<file path="src/rtl/sseg_arb_pkg.sv">
// rtl/sseg_arb_pkg.sv - shared state encoding and widths for the seven-segment display arbiter
package sseg_arb_pkg;

    typedef enum logic [1:0] {
        ST_IDLE   = 2'd0,
        ST_OWN    = 2'd1,
        ST_SWITCH = 2'd2
    } arb_state_t;

    localparam int HEX_W              = 4;
    localparam int DEFAULT_HOLD_TICKS = 8;

endpackage

</file>
<file path="src/rtl/rr_priority_picker.sv">
// rtl/rr_priority_picker.sv - combinational round-robin search for the first set request at or above ptr
module rr_priority_picker #(
    parameter  int N_REQ = 4,
    localparam int IDX_W = $clog2(N_REQ)
) (
    input  logic [N_REQ-1:0] req,
    input  logic [IDX_W-1:0] ptr,
    output logic [N_REQ-1:0] winner,
    output logic [IDX_W-1:0] idx,
    output logic             any
);

    function automatic logic [IDX_W-1:0] wrap_idx(input logic [IDX_W-1:0] base, input int offset);
        wrap_idx = IDX_W'((int'(base) + offset) % N_REQ);
    endfunction

    logic [IDX_W-1:0] cand;

    always_comb begin
        winner = '0;
        idx    = '0;
        any    = 1'b0;
        cand   = '0;
        for (int i = 0; i < N_REQ; i++) begin
            cand = wrap_idx(ptr, i);
            if (!any && req[cand]) begin
                any         = 1'b1;
                winner[cand] = 1'b1;
                idx         = cand;
            end
        end
    end

endmodule

</file>
<file path="src/rtl/sseg_display_arbiter.sv">
// rtl/sseg_display_arbiter.sv - round-robin owner of the seven-segment display with minimum hold time
// Optional macro SSEG_ARB_LZ_BLANK_EN enables leading-zero digit blanking.
module sseg_display_arbiter
    import sseg_arb_pkg::*;
#(
    parameter  int N_REQ      = 4,
    parameter  int N_SSEGS    = 4,
    parameter  int HOLD_TICKS = DEFAULT_HOLD_TICKS,
    localparam int OWN_W      = $clog2(N_REQ),
    localparam int DATA_W     = HEX_W * N_SSEGS
) (
    input  logic                      i_clk,
    input  logic                      i_reset,
    input  logic                      i_ce,
    input  logic [N_REQ-1:0]          i_req,
    input  logic [N_REQ*DATA_W-1:0]   i_data,
    output logic [N_REQ-1:0]          o_grant,
    output logic [OWN_W-1:0]          o_owner,
    output logic                      o_valid,
    output logic [DATA_W-1:0]         o_hex_data,
    output logic [N_SSEGS-1:0]        o_digit_blank
);

    localparam logic [7:0]       HOLD_MAX = 8'(HOLD_TICKS);
    localparam logic [OWN_W-1:0] LAST_IDX = OWN_W'(N_REQ - 1);

    arb_state_t          state_q, state_d;
    logic [OWN_W-1:0]    rr_ptr_q, rr_ptr_d;
    logic [7:0]          hold_q, hold_d;
    logic [N_REQ-1:0]    grant_d;
    logic [OWN_W-1:0]    owner_d;
    logic                valid_d;
    logic [DATA_W-1:0]   hex_d;
    logic [N_SSEGS-1:0]  blank_d;

    logic [N_REQ-1:0]    pick_onehot;
    logic [OWN_W-1:0]    pick_idx;
    logic                pick_any;
    logic [DATA_W-1:0]   owner_slice;
    logic                owner_req;
    logic                others_req;

    rr_priority_picker #(.N_REQ(N_REQ)) u_picker (
        .req    (i_req),
        .ptr    (rr_ptr_q),
        .winner (pick_onehot),
        .idx    (pick_idx),
        .any    (pick_any)
    );

    always_comb begin
        owner_slice = '0;
        for (int k = 0; k < N_REQ; k++) begin
            if (o_owner == OWN_W'(k)) begin
                owner_slice = i_data[k*DATA_W +: DATA_W];
            end
        end
    end

    assign owner_req  = i_req[o_owner];
    assign others_req = |(i_req & ~o_grant);

`ifdef SSEG_ARB_LZ_BLANK_EN
    // Digit 0 always shows, so an all-zero value still displays a single "0".
    function automatic logic [N_SSEGS-1:0] lz_mask(input logic [DATA_W-1:0] hex);
        logic seen;
        seen    = 1'b0;
        lz_mask = '0;
        for (int d = N_SSEGS - 1; d > 0; d--) begin
            if (hex[d*HEX_W +: HEX_W] != '0) begin
                seen = 1'b1;
            end
            lz_mask[d] = ~seen;
        end
    endfunction
`endif

    always_comb begin
        state_d  = state_q;
        rr_ptr_d = rr_ptr_q;
        hold_d   = hold_q;
        grant_d  = o_grant;
        owner_d  = o_owner;
        valid_d  = o_valid;
        hex_d    = o_hex_data;

        case (state_q)
            ST_OWN: begin
                hex_d = owner_slice;
                if (i_ce && (hold_q != HOLD_MAX)) begin
                    hold_d = hold_q + 8'd1;
                end
                if (!owner_req || ((hold_q == HOLD_MAX) && others_req)) begin
                    state_d  = ST_SWITCH;
                    grant_d  = '0;
                    rr_ptr_d = (o_owner == LAST_IDX) ? '0 : o_owner + OWN_W'(1);
                end
            end
            ST_IDLE, ST_SWITCH: begin
                if (pick_any) begin
                    state_d = ST_OWN;
                    grant_d = pick_onehot;
                    owner_d = pick_idx;
                    valid_d = 1'b1;
                    hold_d  = '0;
                end else begin
                    state_d = ST_IDLE;
                    grant_d = '0;
                    valid_d = 1'b0;
                end
            end
            default: begin
                state_d = ST_IDLE;
                grant_d = '0;
                valid_d = 1'b0;
            end
        endcase

`ifdef SSEG_ARB_LZ_BLANK_EN
        blank_d = valid_d ? lz_mask(hex_d) : '1;
`else
        blank_d = {N_SSEGS{~valid_d}};
`endif
    end

    always_ff @(posedge i_clk) begin
        if (!i_reset) begin
            state_q       <= ST_IDLE;
            rr_ptr_q      <= '0;
            hold_q        <= '0;
            o_grant       <= '0;
            o_owner       <= '0;
            o_valid       <= 1'b0;
            o_hex_data    <= '0;
            o_digit_blank <= '1;
        end else begin
            state_q       <= state_d;
            rr_ptr_q      <= rr_ptr_d;
            hold_q        <= hold_d;
            o_grant       <= grant_d;
            o_owner       <= owner_d;
            o_valid       <= valid_d;
            o_hex_data    <= hex_d;
            o_digit_blank <= blank_d;
        end
    end

endmodule

</file>
<file path="config.mk">
export PLATFORM = asap7
export DESIGN_NAME = sseg_display_arbiter
export DESIGN_NICKNAME = d
export VERILOG_FILES = /design/src/rtl/sseg_arb_pkg.sv /design/src/rtl/rr_priority_picker.sv /design/src/rtl/sseg_display_arbiter.sv
export SDC_FILE = /design/constraint.sdc
export NUM_CORES = 1
export LEC_CHECK = 0
export BUFFER_PORTS_ARGS = -buffer_cell BUFx3_ASAP7_75t_R
export CORE_UTILIZATION = 46
export CORNER = BC
export DETAILED_ROUTE_END_ITERATION = 7
export PLACE_DENSITY_LB_ADDON = 0.05
export REMOVE_ABC_BUFFERS = 1
export SLEW_MARGIN = 20
export SYNTH_ARGS = -nofsm -noshare
export SYNTH_HDL_FRONTEND = slang
export SYNTH_SLANG_ARGS = --single-unit
</file>
<file path="constraint.sdc">
# times in ps, capacitances in fF
create_clock -name i_clk -period 171 [get_ports i_clk]
set_clock_uncertainty 15 [all_clocks]
set_input_delay 8.55 -clock i_clk [delete_from_list [all_inputs] [get_ports i_clk]]
set_output_delay 8.55 -clock i_clk [all_outputs]
set_load 0.5 [all_outputs]
</file>
# After elaboration in Yosys (flattened, before gate mapping)

Cells that the tools add are included.

Flip-flop bits (word level): 36
Output and inout bits: 27
Word-level logic and storage cells: 106

Muxes and demuxes: 46
Magnitude comparators: 9
Reductions and logical operators: 22
Bitwise logic cells: 6
$add $sub $neg: 5
Equality and inequality tests: 10

Operators by type and width:

| cell                                                                         | number |
|---|---|
| 16-bit two-way mux                                                           | 4 |
| 4-bit two-way mux                                                            | 6 |
| 8-bit two-way mux                                                            | 2 |
| 8-bit one-hot mux with 2 select lines                                        | 1 |
| 2-bit by 3-bit less-than comparator with 1-bit output, second input constant | 5 |
| 1-bit two-way mux                                                            | 15 |
| 2-bit two-way mux                                                            | 6 |
| 4-bit OR                                                                     | 3 |
| 1-bit binary-select mux with 2-bit select                                    | 5 |
| 1-bit logical AND                                                            | 9 |
| 8-bit by 1-bit adder with 8-bit output, second input constant                | 1 |
| 1-bit demux with 2-bit select                                                | 4 |
| 8-bit by 4-bit equality test with 1-bit output, second input constant        | 1 |
| 2-bit by 1-bit >= comparator with 1-bit output, second input constant        | 4 |
| 8-bit by 4-bit inequality test with 1-bit output, second input constant      | 1 |
| 4-bit one-hot mux with 2 select lines                                        | 1 |
| 2-bit equality test, second input constant                                   | 3 |
| 2-bit inequality test, second input constant                                 | 3 |
| 2-bit by 1-bit adder with 2-bit output, second input constant                | 2 |
| 2-bit adder, second input constant                                           | 2 |
| 4-bit bitwise AND                                                            | 1 |
| 2-bit by 1-bit equality test with 1-bit output, second input constant        | 2 |
| 1-bit zero test                                                              | 4 |
| 2-bit zero test                                                              | 2 |
| 10 further kinds                                                             | 11 |

# Longest topological paths before layout

Gate-level depths: netlist of the first run.

Word-level depth: 15
Gate-level depth with buffers: 7
Gate-level depth less buffers: 5

# Modules after synthesis

From an unflattened synthesis of the first run, not the netlist that was laid out.

Cell total of the unflattened synthesis: 274
Area, all modules: 33.286 um^2

Modules (own cells, without submodules):

| module               | area each (um^2) | instances | cells each |
|---|---|---|---|
| sseg_display_arbiter | 29.641           | 1         | 241 |
| rr_priority_picker   | 3.645            | 1         | 33 |

# Least setup slack after synthesis of the first run

No wires, ideal clock.

Path type: register to register
From: reg hold_q[4]
To: reg rr_ptr_q[0]
Slack: -27.1 ps
Buffers on the path: 0
Stages on the path, launching flop included: 6
Setup time: 15.2 ps
Arrival: 167.9 ps
Cell sequence: DFFHQNx1 AND4x1 AND5x1 AO221x2 AO21x1 OA211x2

Cells in the longest elaborated chain, start to end: 4

Ends and longest elaborated chain:

| what                                           | line                        | text |
|---|---|---|
| start: declaration                             | sseg_display_arbiter.sv:29  | `logic [7:0] hold_q, hold_d;` |
| start signal: assignment                       | sseg_display_arbiter.sv:139 | `hold_q <= hold_d;` |
| 8-bit by 4-bit equality test with 1-bit output | sseg_display_arbiter.sv:93  | `if (!owner_req \|\| ((hold_q == HOLD_MAX) && others_req)) begin` |
| 1-bit logical AND                              | sseg_display_arbiter.sv:93  |  |
| 1-bit logical OR                               | sseg_display_arbiter.sv:93  |  |
| 2-bit AND reduction (no source line)           | -                           |  |
| end signal: assignment                         | sseg_display_arbiter.sv:138 | `rr_ptr_q <= rr_ptr_d;` |
| end: declaration                               | sseg_display_arbiter.sv:28  | `logic [OWN_W-1:0] rr_ptr_q, rr_ptr_d;` |

No other way between the ends.
A chain may end at the register's enable or synchronous reset.

# Final worst setup path of the first run

From: reg hold_q[5]
To: reg state_q[1]

Cells in the longest elaborated chain, start to end: 4

Ends and longest elaborated chain:

| what                                           | line                        | text |
|---|---|---|
| 8-bit by 4-bit equality test with 1-bit output | sseg_display_arbiter.sv:93  |  |
| 1-bit logical AND                              | sseg_display_arbiter.sv:93  |  |
| 1-bit logical OR                               | sseg_display_arbiter.sv:93  |  |
| 2-bit inequality test (no source line)         | -                           |  |
| end signal: assignment                         | sseg_display_arbiter.sv:137 | `state_q <= state_d;` |
| end: declaration                               | sseg_display_arbiter.sv:27  | `arb_state_t state_q, state_d;` |

No other way between the ends.

==> metrics.md, run 1 <==
| Metric | Value |
|---|---|
| Warning count from the yosys run | `1` |
| Setup Crit Path Kind | `reg -> reg` |
| CP Capture Type | `flop` |
| Cell leakage power | `between 30 and 40 nW` |
| Routed vias/inst | `6.50` |
| Share of layout cells above drive strength 1 | `between 50 and 60%` |
| Initial core utilization | `approximately 48%` |
| Number of remaining DRC errors | `0` |
| Syn Std Cell Area | `around 35 µm²` |
| Ys async rst share | `0%` |
| Hold/Removal Path Class | `in -> reg` |
| WL M3 | `around 430 µm` |
| CTS tree | `built` |
| Final setup viols | `32` |
| Worst Path Required | `187 ps` |
| DR pass1 iterations | `4` |
| Place WS | `-23.7 ps` |
| Final nets | `between 500 and 600` |
| Fin crit period | `189 ps` |
| Largest net degree at the start of global routing | `31` |
| Routed len/inst | `1.77 µm` |
| Yosys reg bits | `36` |
| Non-filler cells, final | `between 500 and 600` |
| Power Density | `21900 nW/µm²` |
| # IOs | `98` |
| Num rows | `31` |
| IO buf count | `just under 100` |
| Inserted Diodes | `0` |
| Die boundary height | `around 11 µm` |
| Fin. max-slew vios | `0` |
| Vias in the first global route | `roughly 3300` |
| Final hold violation count | `0` |
| M4 WL | `~130 µm` |
| H-tree levels | `2` |
| CTS Sinks | `36` |
| RSZ-0062 raised after global routing | `yes` |
| Final setup margin | `-17.8 ps` |
| GP Congestion | `about 0.57` |
| Post-DP HPWL | `666 µm` |
| Hold_sp | `i_req[1]` |
| Measured slew at the worst slew-check pin | `between 50 and 60 ps` |
| Max_cap viols | `0` |
| Clock transition at path regs | `about 27 ps` |
| Period utilization | `110%` |
| Status | `finished with violations` |
| Relative slew slack | `83.6%` |
| Mapped Avg Cell Area | `0.115 µm²` |
| Worst R2R Start | `hold_q[5]` |
| Detailed Route WL | `927 µm` |
| Overall routing resource usage | `~9.7%` |
| Sequential area share after synthesis | `30.3%` |
| Die Width | `between 10 and 15 µm` |
| CP arrival | `205 ps` |
| Failing checks | `negative setup slack` |
| Root buffer cell | `BUFx2` |
| Critical Path Start Type | `flop` |
| Crit path max fanout | `5` |
| Latest clock arrival within the worst-skew pair | `40 ps` |
| Crit. Startpoint | `hold_q[5]` |
| Worst IR Drop VDD | `0.00810 V` |
| Clk buf depth | `2` |
| Synth Flop Type | `DFFHQNx1` |
| CTS Buf Count | `5` |
| M2 WL | `311 µm` |
| GR Overflow Total | `0` |
| Vias post-DR | `between 3000 and 4000` |
| DIE AREA | `~110 µm²` |
| First-pass GRT wire length | `~1400 µm` |
| P&R area growth vs syn | `52.8%` |
| Inst Count DP | `between 400 and 500` |
| Fmax | `around 5300 MHz` |
| Post-route ant nets | `0` |
| Initial DRC Count | `between 90 and 100` |
| Synth cell types | `30` |
| Synthesized instance count | `around 300` |
| Core area | `72.3 µm²` |
## cell families after synthesis
| logic type | count (synthesis) | share of synthesized area, % |
|---|---|---|
| AND/OR/NAND/NOR | 76 | 20.0 |
| flip-flops | 36 | 30.3 |
| buffers and inverters | 77 | 12.9 |
| AO/OA/AOI/OAI | 113 | 36.8 |
## layout by cell type, fill, tap and decap left out, types with 2 or more instances in the layout
master / n
BUFx3: 131
INVx1: 49
OA211x2: 41
DFFHQNx1: 34
BUFx2: 33
AO21x1: 25
NAND2x1: 23
OAI21x1: 12
AND3x1: 11
BUFx6f: 11
OA21x2: 9
AND2x4: 9
AO221x1: 8
AO32x1: 7
OR3x1: 6
AO22x1: 5
BUFx12f: 5
AND2x2: 4
OR4x1: 4
OR2x2: 4
NAND2x2: 4
BUFx4f: 4
NOR2x2: 3
NOR2x1: 3
AND4x1: 2
AND3x2: 2
AOI21x1: 2
DFFHQNx2: 2
## per-layer routing
metal	global-route usage, %	share of wire (%)	up-vias
M1	-	-	1380
M2	19.3	34	1745
M3	18.8	47	232
M4	6.02	14	55
M5	3.60	5.6	0
M6	0	0	0
M7	0	0	-
## timing repair
action                                  in CTS  in global routing
hold endpoints to repair                    19                  4
setup buffers                                3                  1
gates cloned                                 2                  3
endpoints found under the setup margin      33                 34
hold buffers                                19                  8
pin swaps                                   25                 43
gates resized for setup                     19                 23
## critical path: stages, from the launching register on
cell and delay [ps]:
DFFHQNx1 47, AND4x1 25, AND5x1 26, AO221x2 32
BUFx3 16, AND3x1 18
## path summary, 6_finish.rpt
check	endpoint	slack (ps)	cells after the start
worst max-delay path	state_q[1]	-18	5
worst min-delay path	hold_q[4]	0.8	5
worst max register to register	state_q[1]	-18	5
worst min register to register	o_grant[1]	37	2
## final cells by class
| class | instances | area [µm²] |
|---|---|---|
| tap | 62 | 1.81 |
| sequential | 36 | 10.5 |
| fill | 402 | 19.3 |
| inverter | 52 | 2.36 |
| multi-input combinational | 190 | 20.6 |
| clock buffer | 8 | 0.991 |
| timing repair buffer | 177 | 16.7 |
## stage by stage
stage | power, mW | area [µm²] | hold slack [ps] | utilization (%) | TNS (ps)
after floorplan | 0.647 | 32.5 | -11.2 | - | -2145
after global placement | 0.837 | 47.3 | 22.1 | 65.4 | -350
after detailed placement | 0.839 | 47.3 | 22.4 | 65.4 | -401
after CTS | 1.12 | 50.9 | 0.0642 | 70.3 | -162
after global routing | 1.20 | 53.0 | 0.210 | 73.3 | -384
final | 1.16 | 53.0 | 0.751 | 73.3 | -256
## power breakdown
part	total (mW)	internal (mW)	switching (mW)	leakage (nW)
Clock	0.254	0.138	0.115	0.805
Sequential	0.380	0.363	0.0162	5.90
Combinational	0.528	0.316	0.212	30.7
## synth_stat cells (all sizes together), types with 2 or more instances
| cell type | number | share of area, % |
|---|---|---|
| INV | 52 | 6.6 |
| OA211 | 41 | 14 |
| DFFHQN | 36 | 30 |
| NAND2 | 27 | 6.8 |
| AO21 | 26 | 6.6 |
| BUF | 25 | 6.3 |
| AND2 | 13 | 3.4 |
| AND3 | 13 | 3.3 |
| OAI21 | 12 | 4.0 |
| AO221 | 9 | 3.8 |
| OA21 | 9 | 2.6 |
| AO32 | 7 | 2.4 |
| OR3 | 6 | 1.5 |
| AO22 | 5 | 1.9 |
| NOR2 | 5 | 1.4 |
| OR2 | 4 | 1.0 |
| OR4 | 4 | 1.2 |
| AND4 | 2 | 0.59 |
| AOI21 | 2 | 0.67 |
## flip-flops by register name, summed over array words and instances (netlist names)
register	count
hold_q	8
o_digit_blank	1
o_grant	4
o_hex_data	16
o_owner	2
o_valid	1
rr_ptr_q	2
state_q	2
No activity file was read; power rests on OpenSTA's default activity.
==> run 2: changes to the inputs <==
--- a/config.mk
+++ b/config.mk
@@ -6,11 +6,13 @@
 export NUM_CORES = 1
 export LEC_CHECK = 0
 export BUFFER_PORTS_ARGS = -buffer_cell BUFx3_ASAP7_75t_R
+export CORE_MARGIN = 1.5
 export CORE_UTILIZATION = 46
 export CORNER = BC
 export DETAILED_ROUTE_END_ITERATION = 7
 export PLACE_DENSITY_LB_ADDON = 0.05
 export REMOVE_ABC_BUFFERS = 1
+export SETUP_SLACK_MARGIN = 40.0
 export SLEW_MARGIN = 20
 export SYNTH_ARGS = -nofsm -noshare
 export SYNTH_HDL_FRONTEND = slang
==> constraint.sdc (replaced) <==
# times in ps, capacitances in fF
create_clock -name i_clk -period 170 [get_ports i_clk]
set_clock_uncertainty 15 [all_clocks]
set_input_delay 8.5 -clock i_clk [delete_from_list [all_inputs] [get_ports i_clk]]
set_output_delay 8.5 -clock i_clk [all_outputs]
set_load 0.5 [all_outputs]
==> metrics.md, run 2 (same netlist as run 1, synthesis figures left out) <==
| Metric | Value |
|---|---|
| Clock transition at path regs | `26 ps (about the same)` |
| Switching share of power | `29.4% (-0.21 points)` |
| Detailed Route WL | `970 µm (+4.6%)` |
| Largest regs | `o_hex_data: 16 flops, hold_q: 8 flops, o_grant: 4 flops` |
| Fmax | `5270 MHz (-0.39%)` |
| Clock power frac | `21.5% (-0.4 points)` |
| Most frequent cells in the layout | `BUFx3 (134), INVx1 (48), OA211x2 (41)` |
| Max_cap viols | `0 (unchanged)` |
| CTS Buf Count | `5 (unchanged)` |
| Inst Count DP | `479 (-0.42%)` |
| Period utilization | `112% (+1.1 points)` |
| Crit path max fanout | `5 (unchanged)` |
| Reg with most FFs | `o_hex_data` |
| Fin crit period | `190 ps (+0.742 ps)` |
| Status | `finished with violations` |
| Measured slew at the worst slew-check pin | `56.2 ps (+3.85 ps)` |
| Worst Path Required | `188 ps (about the same)` |
| Number of remaining DRC errors | `0 (unchanged)` |
| DIE AREA | `137 µm² (+20%)` |
| Final nets | `530 (-0.56%)` |
| Overall routing resource usage | `8.59% (-1.1 points)` |
| CTS Sinks | `36 (unchanged)` |
| Share of layout cells above drive strength 1 | `58.0% (+0.16 points)` |
| Top Usage Layer GRT | `M2` |
| Inserted Diodes | `0 (unchanged)` |
| First-pass GRT wire length | `1540 µm (+7.6%)` |
| Routed vias/inst | `6.66 (+2.5%)` |
| M4 Use GR | `5.29% (-0.73 points)` |
| Post-route ant nets | `0 (unchanged)` |
| GR Overflow Total | `0 (unchanged)` |
| Vias in the first global route | `3260 (-2.6%)` |
| Die Width | `11.7 µm (+9.4%)` |
| CTS tree | `built` |
| Crit path cell chain | `AND4x1 > AND5x1 > AO221x2 > AO21x1 > OA211x2` |
| Root buffer cell | `BUFx2` |
| Design Area, Final | `52.7 µm² (-0.58%)` |
| Cell leakage power | `37.3 nW (-0.26%)` |
| Failing checks | `negative setup slack` |
| CP Capture Type | `flop` |
| Relative slew slack | `82.4% (-1.2 points)` |
| Switching pwr | `0.342 mW (-0.59%)` |
| P&R area growth vs syn | `51.9%` |
| Critical Path Start Type | `flop` |
| RSZ-0062 raised after global routing | `yes` |
| Power Density | `22100 nW/µm² (+0.71%)` |
| Initial core utilization | `48.0% (unchanged)` |
| Largest stage delay, worst path | `47 ps (about the same)` |
| Initial DRC Count | `87 (-12%)` |
| Placed inst area | `47.0 µm² (-0.74%)` |
| Hold/Removal Path Class | `in -> reg` |
| IO buf count | `97 (unchanged)` |
| Vias post-DR | `3476 (+1.9%)` |
| Non-filler cells, final | `522 (-0.57%)` |
| Die boundary height | `11.7 µm (+9.4%)` |
| GR Util M2 | `18.0% (-1.2 points)` |
| H-tree levels | `2 (unchanged)` |
| Gate power share | `45.5% (about the same)` |
| Final setup margin | `-19.6 ps (-1.74 ps)` |
| Core area | `72.3 µm² (unchanged)` |
| # IOs | `98 (unchanged)` |
| Clk buf depth | `2 (unchanged)` |
| Final hold violation count | `0 (unchanged)` |
| Commonest non-fill, non-tap cell in the layout | `BUFx3` |
| Num rows | `31 (unchanged)` |
| Post-DP HPWL | `707 µm (+6.1%)` |
| Max reg flops | `16 (unchanged)` |
| Sequential share of power | `33.0% (+0.3 points)` |
| Setup Crit Path Kind | `reg -> reg` |
| Latest clock arrival within the worst-skew pair | `38 ps (about the same)` |
| Fin. max-slew vios | `0 (unchanged)` |
| Routed len/inst | `1.86 µm (+5.2%)` |
| M3 usage | `15.9% (-2.9 points)` |
| Cell Int Power | `0.821 mW (+0.43%)` |
| Slowest cell on crit path | `DFFHQNx1` |
| Worst IR Drop VDD | `0.00673 V (-17%)` |
| DR pass1 iterations | `4 (unchanged)` |
| Largest net degree at the start of global routing | `34 (+9.7%)` |
| # fillers | `390 (-3.0%)` |
| Final setup viols | `33 (+3.1%)` |
| CP arrival | `208 ps (+3 ps)` |
| GP Congestion | `0.560 (-2.4%)` |
run 2: changes by cell type in the layout (fill, tap and decap cells not counted), sizes merged:
cell	previous run	this run
BUF	185	182
run 2: power groups by stage:
| stage | Clock [mW] | Sequential, mW | Combinational [mW] |
|---|---|---|---|
| 2_1_floorplan | 0 | 0.417 | 0.234 |
| 3_3_place_gp | 0 | 0.394 | 0.445 |
| 3_5_place_dp | 0 | 0.394 | 0.447 |
| 4_1_cts | 0.252 | 0.383 | 0.518 |
| 5_1_grt | 0.263 | 0.385 | 0.551 |
| 6_report | 0.250 | 0.383 | 0.530 |
run 2: what timing repair did:
| item | in CTS | in global routing |
|---|---|---|
| setup endpoints to repair | 42 | 48 |
| gates cloned | 5 | 0 |
| pin swaps | 49 | 37 |
| endpoints found under the hold margin | 19 | 2 |
| setup buffers | 7 | 3 |
| hold buffers | 16 | 4 |
| gates resized for setup | 45 | 3 |
run 2: worst max-delay path: cells and delay by family (launching register included):
| family | cells | cell delay, ps |
|---|---|---|
| compound gates | 3 | 67 |
| flops | 1 | 47 |
| simple gates | 2 | 55 |
run 2: layout make-up:
cell class,instances,area [µm²],area share [%]
flip-flops and latches,36,10.5,20.0
multi-input cells,190,20.6,39.0
well taps,62,1.81,3.43
repair buffers,174,16.4,31.1
inverters,52,2.42,4.59
clock buffers,8,0.991,1.88
run 2: worst paths after layout:
check                      from  slack, ps  depth (start not counted)       endpoint
hold reg to reg   o_hex_data[3]         37                          2  o_hex_data[3]
hold / removal         i_req[3]        0.9                          5      hold_q[4]
setup reg to reg      hold_q[7]        -20                          5    rr_ptr_q[1]
setup / recovery      hold_q[7]        -20                          5    rr_ptr_q[1]
run 2: routing by layer:
layer	part of all wire, %	wire length [µm]
M4	14	139
M6	0	0
M2	36	349
M3	45	434
M5	4.7	46
M7	0	0
run 2: stage by stage:
| stage | utilization, % | power, mW | worst slack (ps) | hold WS [ps] | setup TNS, ps |
|---|---|---|---|---|---|
| 2_1_floorplan | - | 0.650 | -99.3 | -11.2 | -2180 |
| 3_3_place_gp | 64.9 | 0.839 | -21.9 | 22.2 | -368 |
| 3_5_place_dp | 64.9 | 0.841 | -23.9 | 21.9 | -401 |
| 4_1_cts | 71.8 | 1.15 | -17.5 | 0.0496 | -209 |
| 5_1_grt | 72.9 | 1.20 | -22.1 | 0.0235 | -445 |
| 6_report | 72.9 | 1.16 | -19.6 | 0.915 | -326 |
==> run 3: changes to the inputs <==
--- a/config.mk
+++ b/config.mk
@@ -7,7 +7,7 @@
 export LEC_CHECK = 0
 export BUFFER_PORTS_ARGS = -buffer_cell BUFx3_ASAP7_75t_R
 export CORE_MARGIN = 1.5
-export CORE_UTILIZATION = 46
+export CORE_UTILIZATION = 51
 export CORNER = BC
 export DETAILED_ROUTE_END_ITERATION = 7
 export PLACE_DENSITY_LB_ADDON = 0.05
==> constraint.sdc (replaced) <==
# times in ps, capacitances in fF
create_clock -name i_clk -period 190 [get_ports i_clk]
set_clock_uncertainty 15 [all_clocks]
set_input_delay 9.5 -clock i_clk [delete_from_list [all_inputs] [get_ports i_clk]]
set_output_delay 9.5 -clock i_clk [all_outputs]
set_load 0.5 [all_outputs]
==> metrics.md, run 3 (same netlist as run 1, synthesis figures left out) <==
| Metric | Value |
|---|---|
| Inserted Diodes | `0 (unchanged)` |
| Share of layout cells above drive strength 1 | `58.6% (+0.58 points)` |
| IO buf count | `97 (unchanged)` |
| Clk buf depth | `2 (unchanged)` |
| Routed vias/inst | `6.64 (-0.22%)` |
| Commonest non-fill, non-tap cell in the layout | `BUFx3` |
| Total Power | `0.960 mW (-17%)` |
| Worst IR Drop VDD | `0.00438 V (-35%)` |
| Place WS | `-4.02 ps (+19.9 ps)` |
| Critical Path Start Type | `flop` |
| CP Capture Type | `flop` |
| Die boundary height | `11.2 µm (-3.7%)` |
| GR Overflow Total | `0 (unchanged)` |
| Root buffer cell | `BUFx2` |
| Num rows | `30 (-3.2%)` |
| Relative slew slack | `80.1% (-2.3 points)` |
| Number of remaining DRC errors | `0 (unchanged)` |
| Placed inst area | `45.5 µm² (-3.1%)` |
| RSZ-0062 raised after global routing | `yes` |
| # fillers | `371 (-4.9%)` |
| Vias post-DR | `3402 (-2.1%)` |
| Final setup viols | `0 (-100%)` |
| Multi-input logic area | `20.6 µm² (+0.21%)` |
| Most frequent cells in the layout | `BUFx3 (130), INVx1 (47), OA211x2 (41)` |
| Die Width | `11.2 µm (-3.7%)` |
| Final nets | `522 (-1.5%)` |
| CTS tree | `built` |
| Period utilization | `98.6% (-13 points)` |
| CTS Sinks | `36 (unchanged)` |
| First-pass GRT wire length | `1490 µm (-3.0%)` |
| Fmax | `5340 MHz (+1.2%)` |
| Initial core utilization | `52.2% (+4.2 points)` |
| Worst Path Required | `208 ps (+20 ps)` |
| Core area | `66.5 µm² (-8.1%)` |
| DIE AREA | `127 µm² (-7.3%)` |
| P&R area growth vs syn | `48.1%` |
| Largest regs | `o_hex_data: 16 flops, hold_q: 8 flops, o_grant: 4 flops` |
| Latest clock arrival within the worst-skew pair | `39 ps (about the same)` |
| Flop-to-flop setup slack | `3 ps (+22 ps)` |
| Fin. max-slew vios | `0 (unchanged)` |
| Clock transition at path regs | `26 ps (about the same)` |
| CTS Buf Count | `5 (unchanged)` |
| Post-route ant nets | `0 (unchanged)` |
| Routed len/inst | `1.89 µm (+1.8%)` |
| Storage cell area | `10.5 µm² (unchanged)` |
| Fin crit period | `187 ps (-2.23 ps)` |
| # IOs | `98 (unchanged)` |
| Cell leakage power | `36.5 nW (-2.3%)` |
| CP arrival | `206 ps (-2 ps)` |
| Post-DP HPWL | `695 µm (-1.7%)` |
| Detailed Route WL | `969 µm (-0.10%)` |
| GP Congestion | `0.538 (-3.9%)` |
| Max_cap viols | `0 (unchanged)` |
| Final TNS setup | `0 ps (+326 ps)` |
| Fin Hold WS | `1.91 ps (+0.998 ps)` |
| Largest net degree at the start of global routing | `34 (unchanged)` |
| Reg with most FFs | `o_hex_data` |
| Max reg flops | `16 (unchanged)` |
| Setup Crit Path Kind | `reg -> reg` |
| Design Area, Final | `51.4 µm² (-2.5%)` |
| Final hold violation count | `0 (unchanged)` |
| Crit path max fanout | `4 (-1)` |
| Overall routing resource usage | `9.10% (+0.51 points)` |
| Vias in the first global route | `3261 (+0.031%)` |
| Initial DRC Count | `132 (+52%)` |
| Final setup margin | `2.64 ps (+22.2 ps)` |
| Measured slew at the worst slew-check pin | `63.7 ps (+7.52 ps)` |
| DR pass1 iterations | `4 (unchanged)` |
| H-tree levels | `2 (unchanged)` |
| Hold/Removal Path Class | `in -> reg` |
| Power Density | `18700 nW/µm² (-15%)` |
| Status | `finished clean` |
## run 3: cell types whose count changed in the layout (fill, tap and decap cells not counted), sizes merged
cell | before | now
BUF | 182 | 173
INV | 52 | 53
## run 3: worst max-delay path, cell delays in order, from the launching register on
cell      delay (ps)
DFFHQNx1          43
BUFx3             16
NAND2x1            6
OR5x1             38
AOI21x1           18
BUFx3             17
AND2x2            14
OA21x2            15
## run 3: timing repair
item,in CTS,in global routing
endpoints found under the hold margin,19,1
endpoints found under the setup margin,36,36
pin swaps,21,41
gates cloned,5,1
setup buffers,16,4
hold buffers,16,1
resized for setup,19,17
## run 3: where the power goes
group | total (mW) | switching (mW) | leakage [nW] | internal, mW
Clock | 0.164 | 0.100 | 0.440 | 0.0637
Sequential | 0.345 | 0.0178 | 5.94 | 0.327
Combinational | 0.451 | 0.188 | 30.1 | 0.263
Total | 0.960 | 0.306 | 36.5 | 0.654
## run 3: cell type report
cell class,instances,area share [%]
clock inverters,1,0.142
multi-input cells,190,40.1
clock buffers,7,1.16
well taps,60,3.41
inverters,52,4.65
flip-flops and latches,36,20.5
repair buffers,166,30.0
## run 3: per-layer routing
metal,up-vias,global-route usage [%],routed length [µm]
M7,-,0,0
M6,0,0,0
M5,0,3.55,57
M4,50,5.65,144
M3,235,17.5,443
M2,1759,18.0,324
M1,1358,-,-
## run 3: worst paths after layout
kind                    from          to  depth (start not counted)
setup reg to reg   hold_q[6]   hold_q[0]                          7
setup / recovery   hold_q[6]   hold_q[0]                          7
hold reg to reg   o_grant[1]  o_grant[1]                          2
hold / removal      i_req[1]  o_owner[0]                          4
## run 3: per-stage QoR
step	instances	utilization [%]
4_1_cts	506	75.3
6_report	512	77.3
5_1_grt	512	77.3
2_1_floorplan	277	-
3_3_place_gp	461	68.4
3_5_place_dp	461	68.4
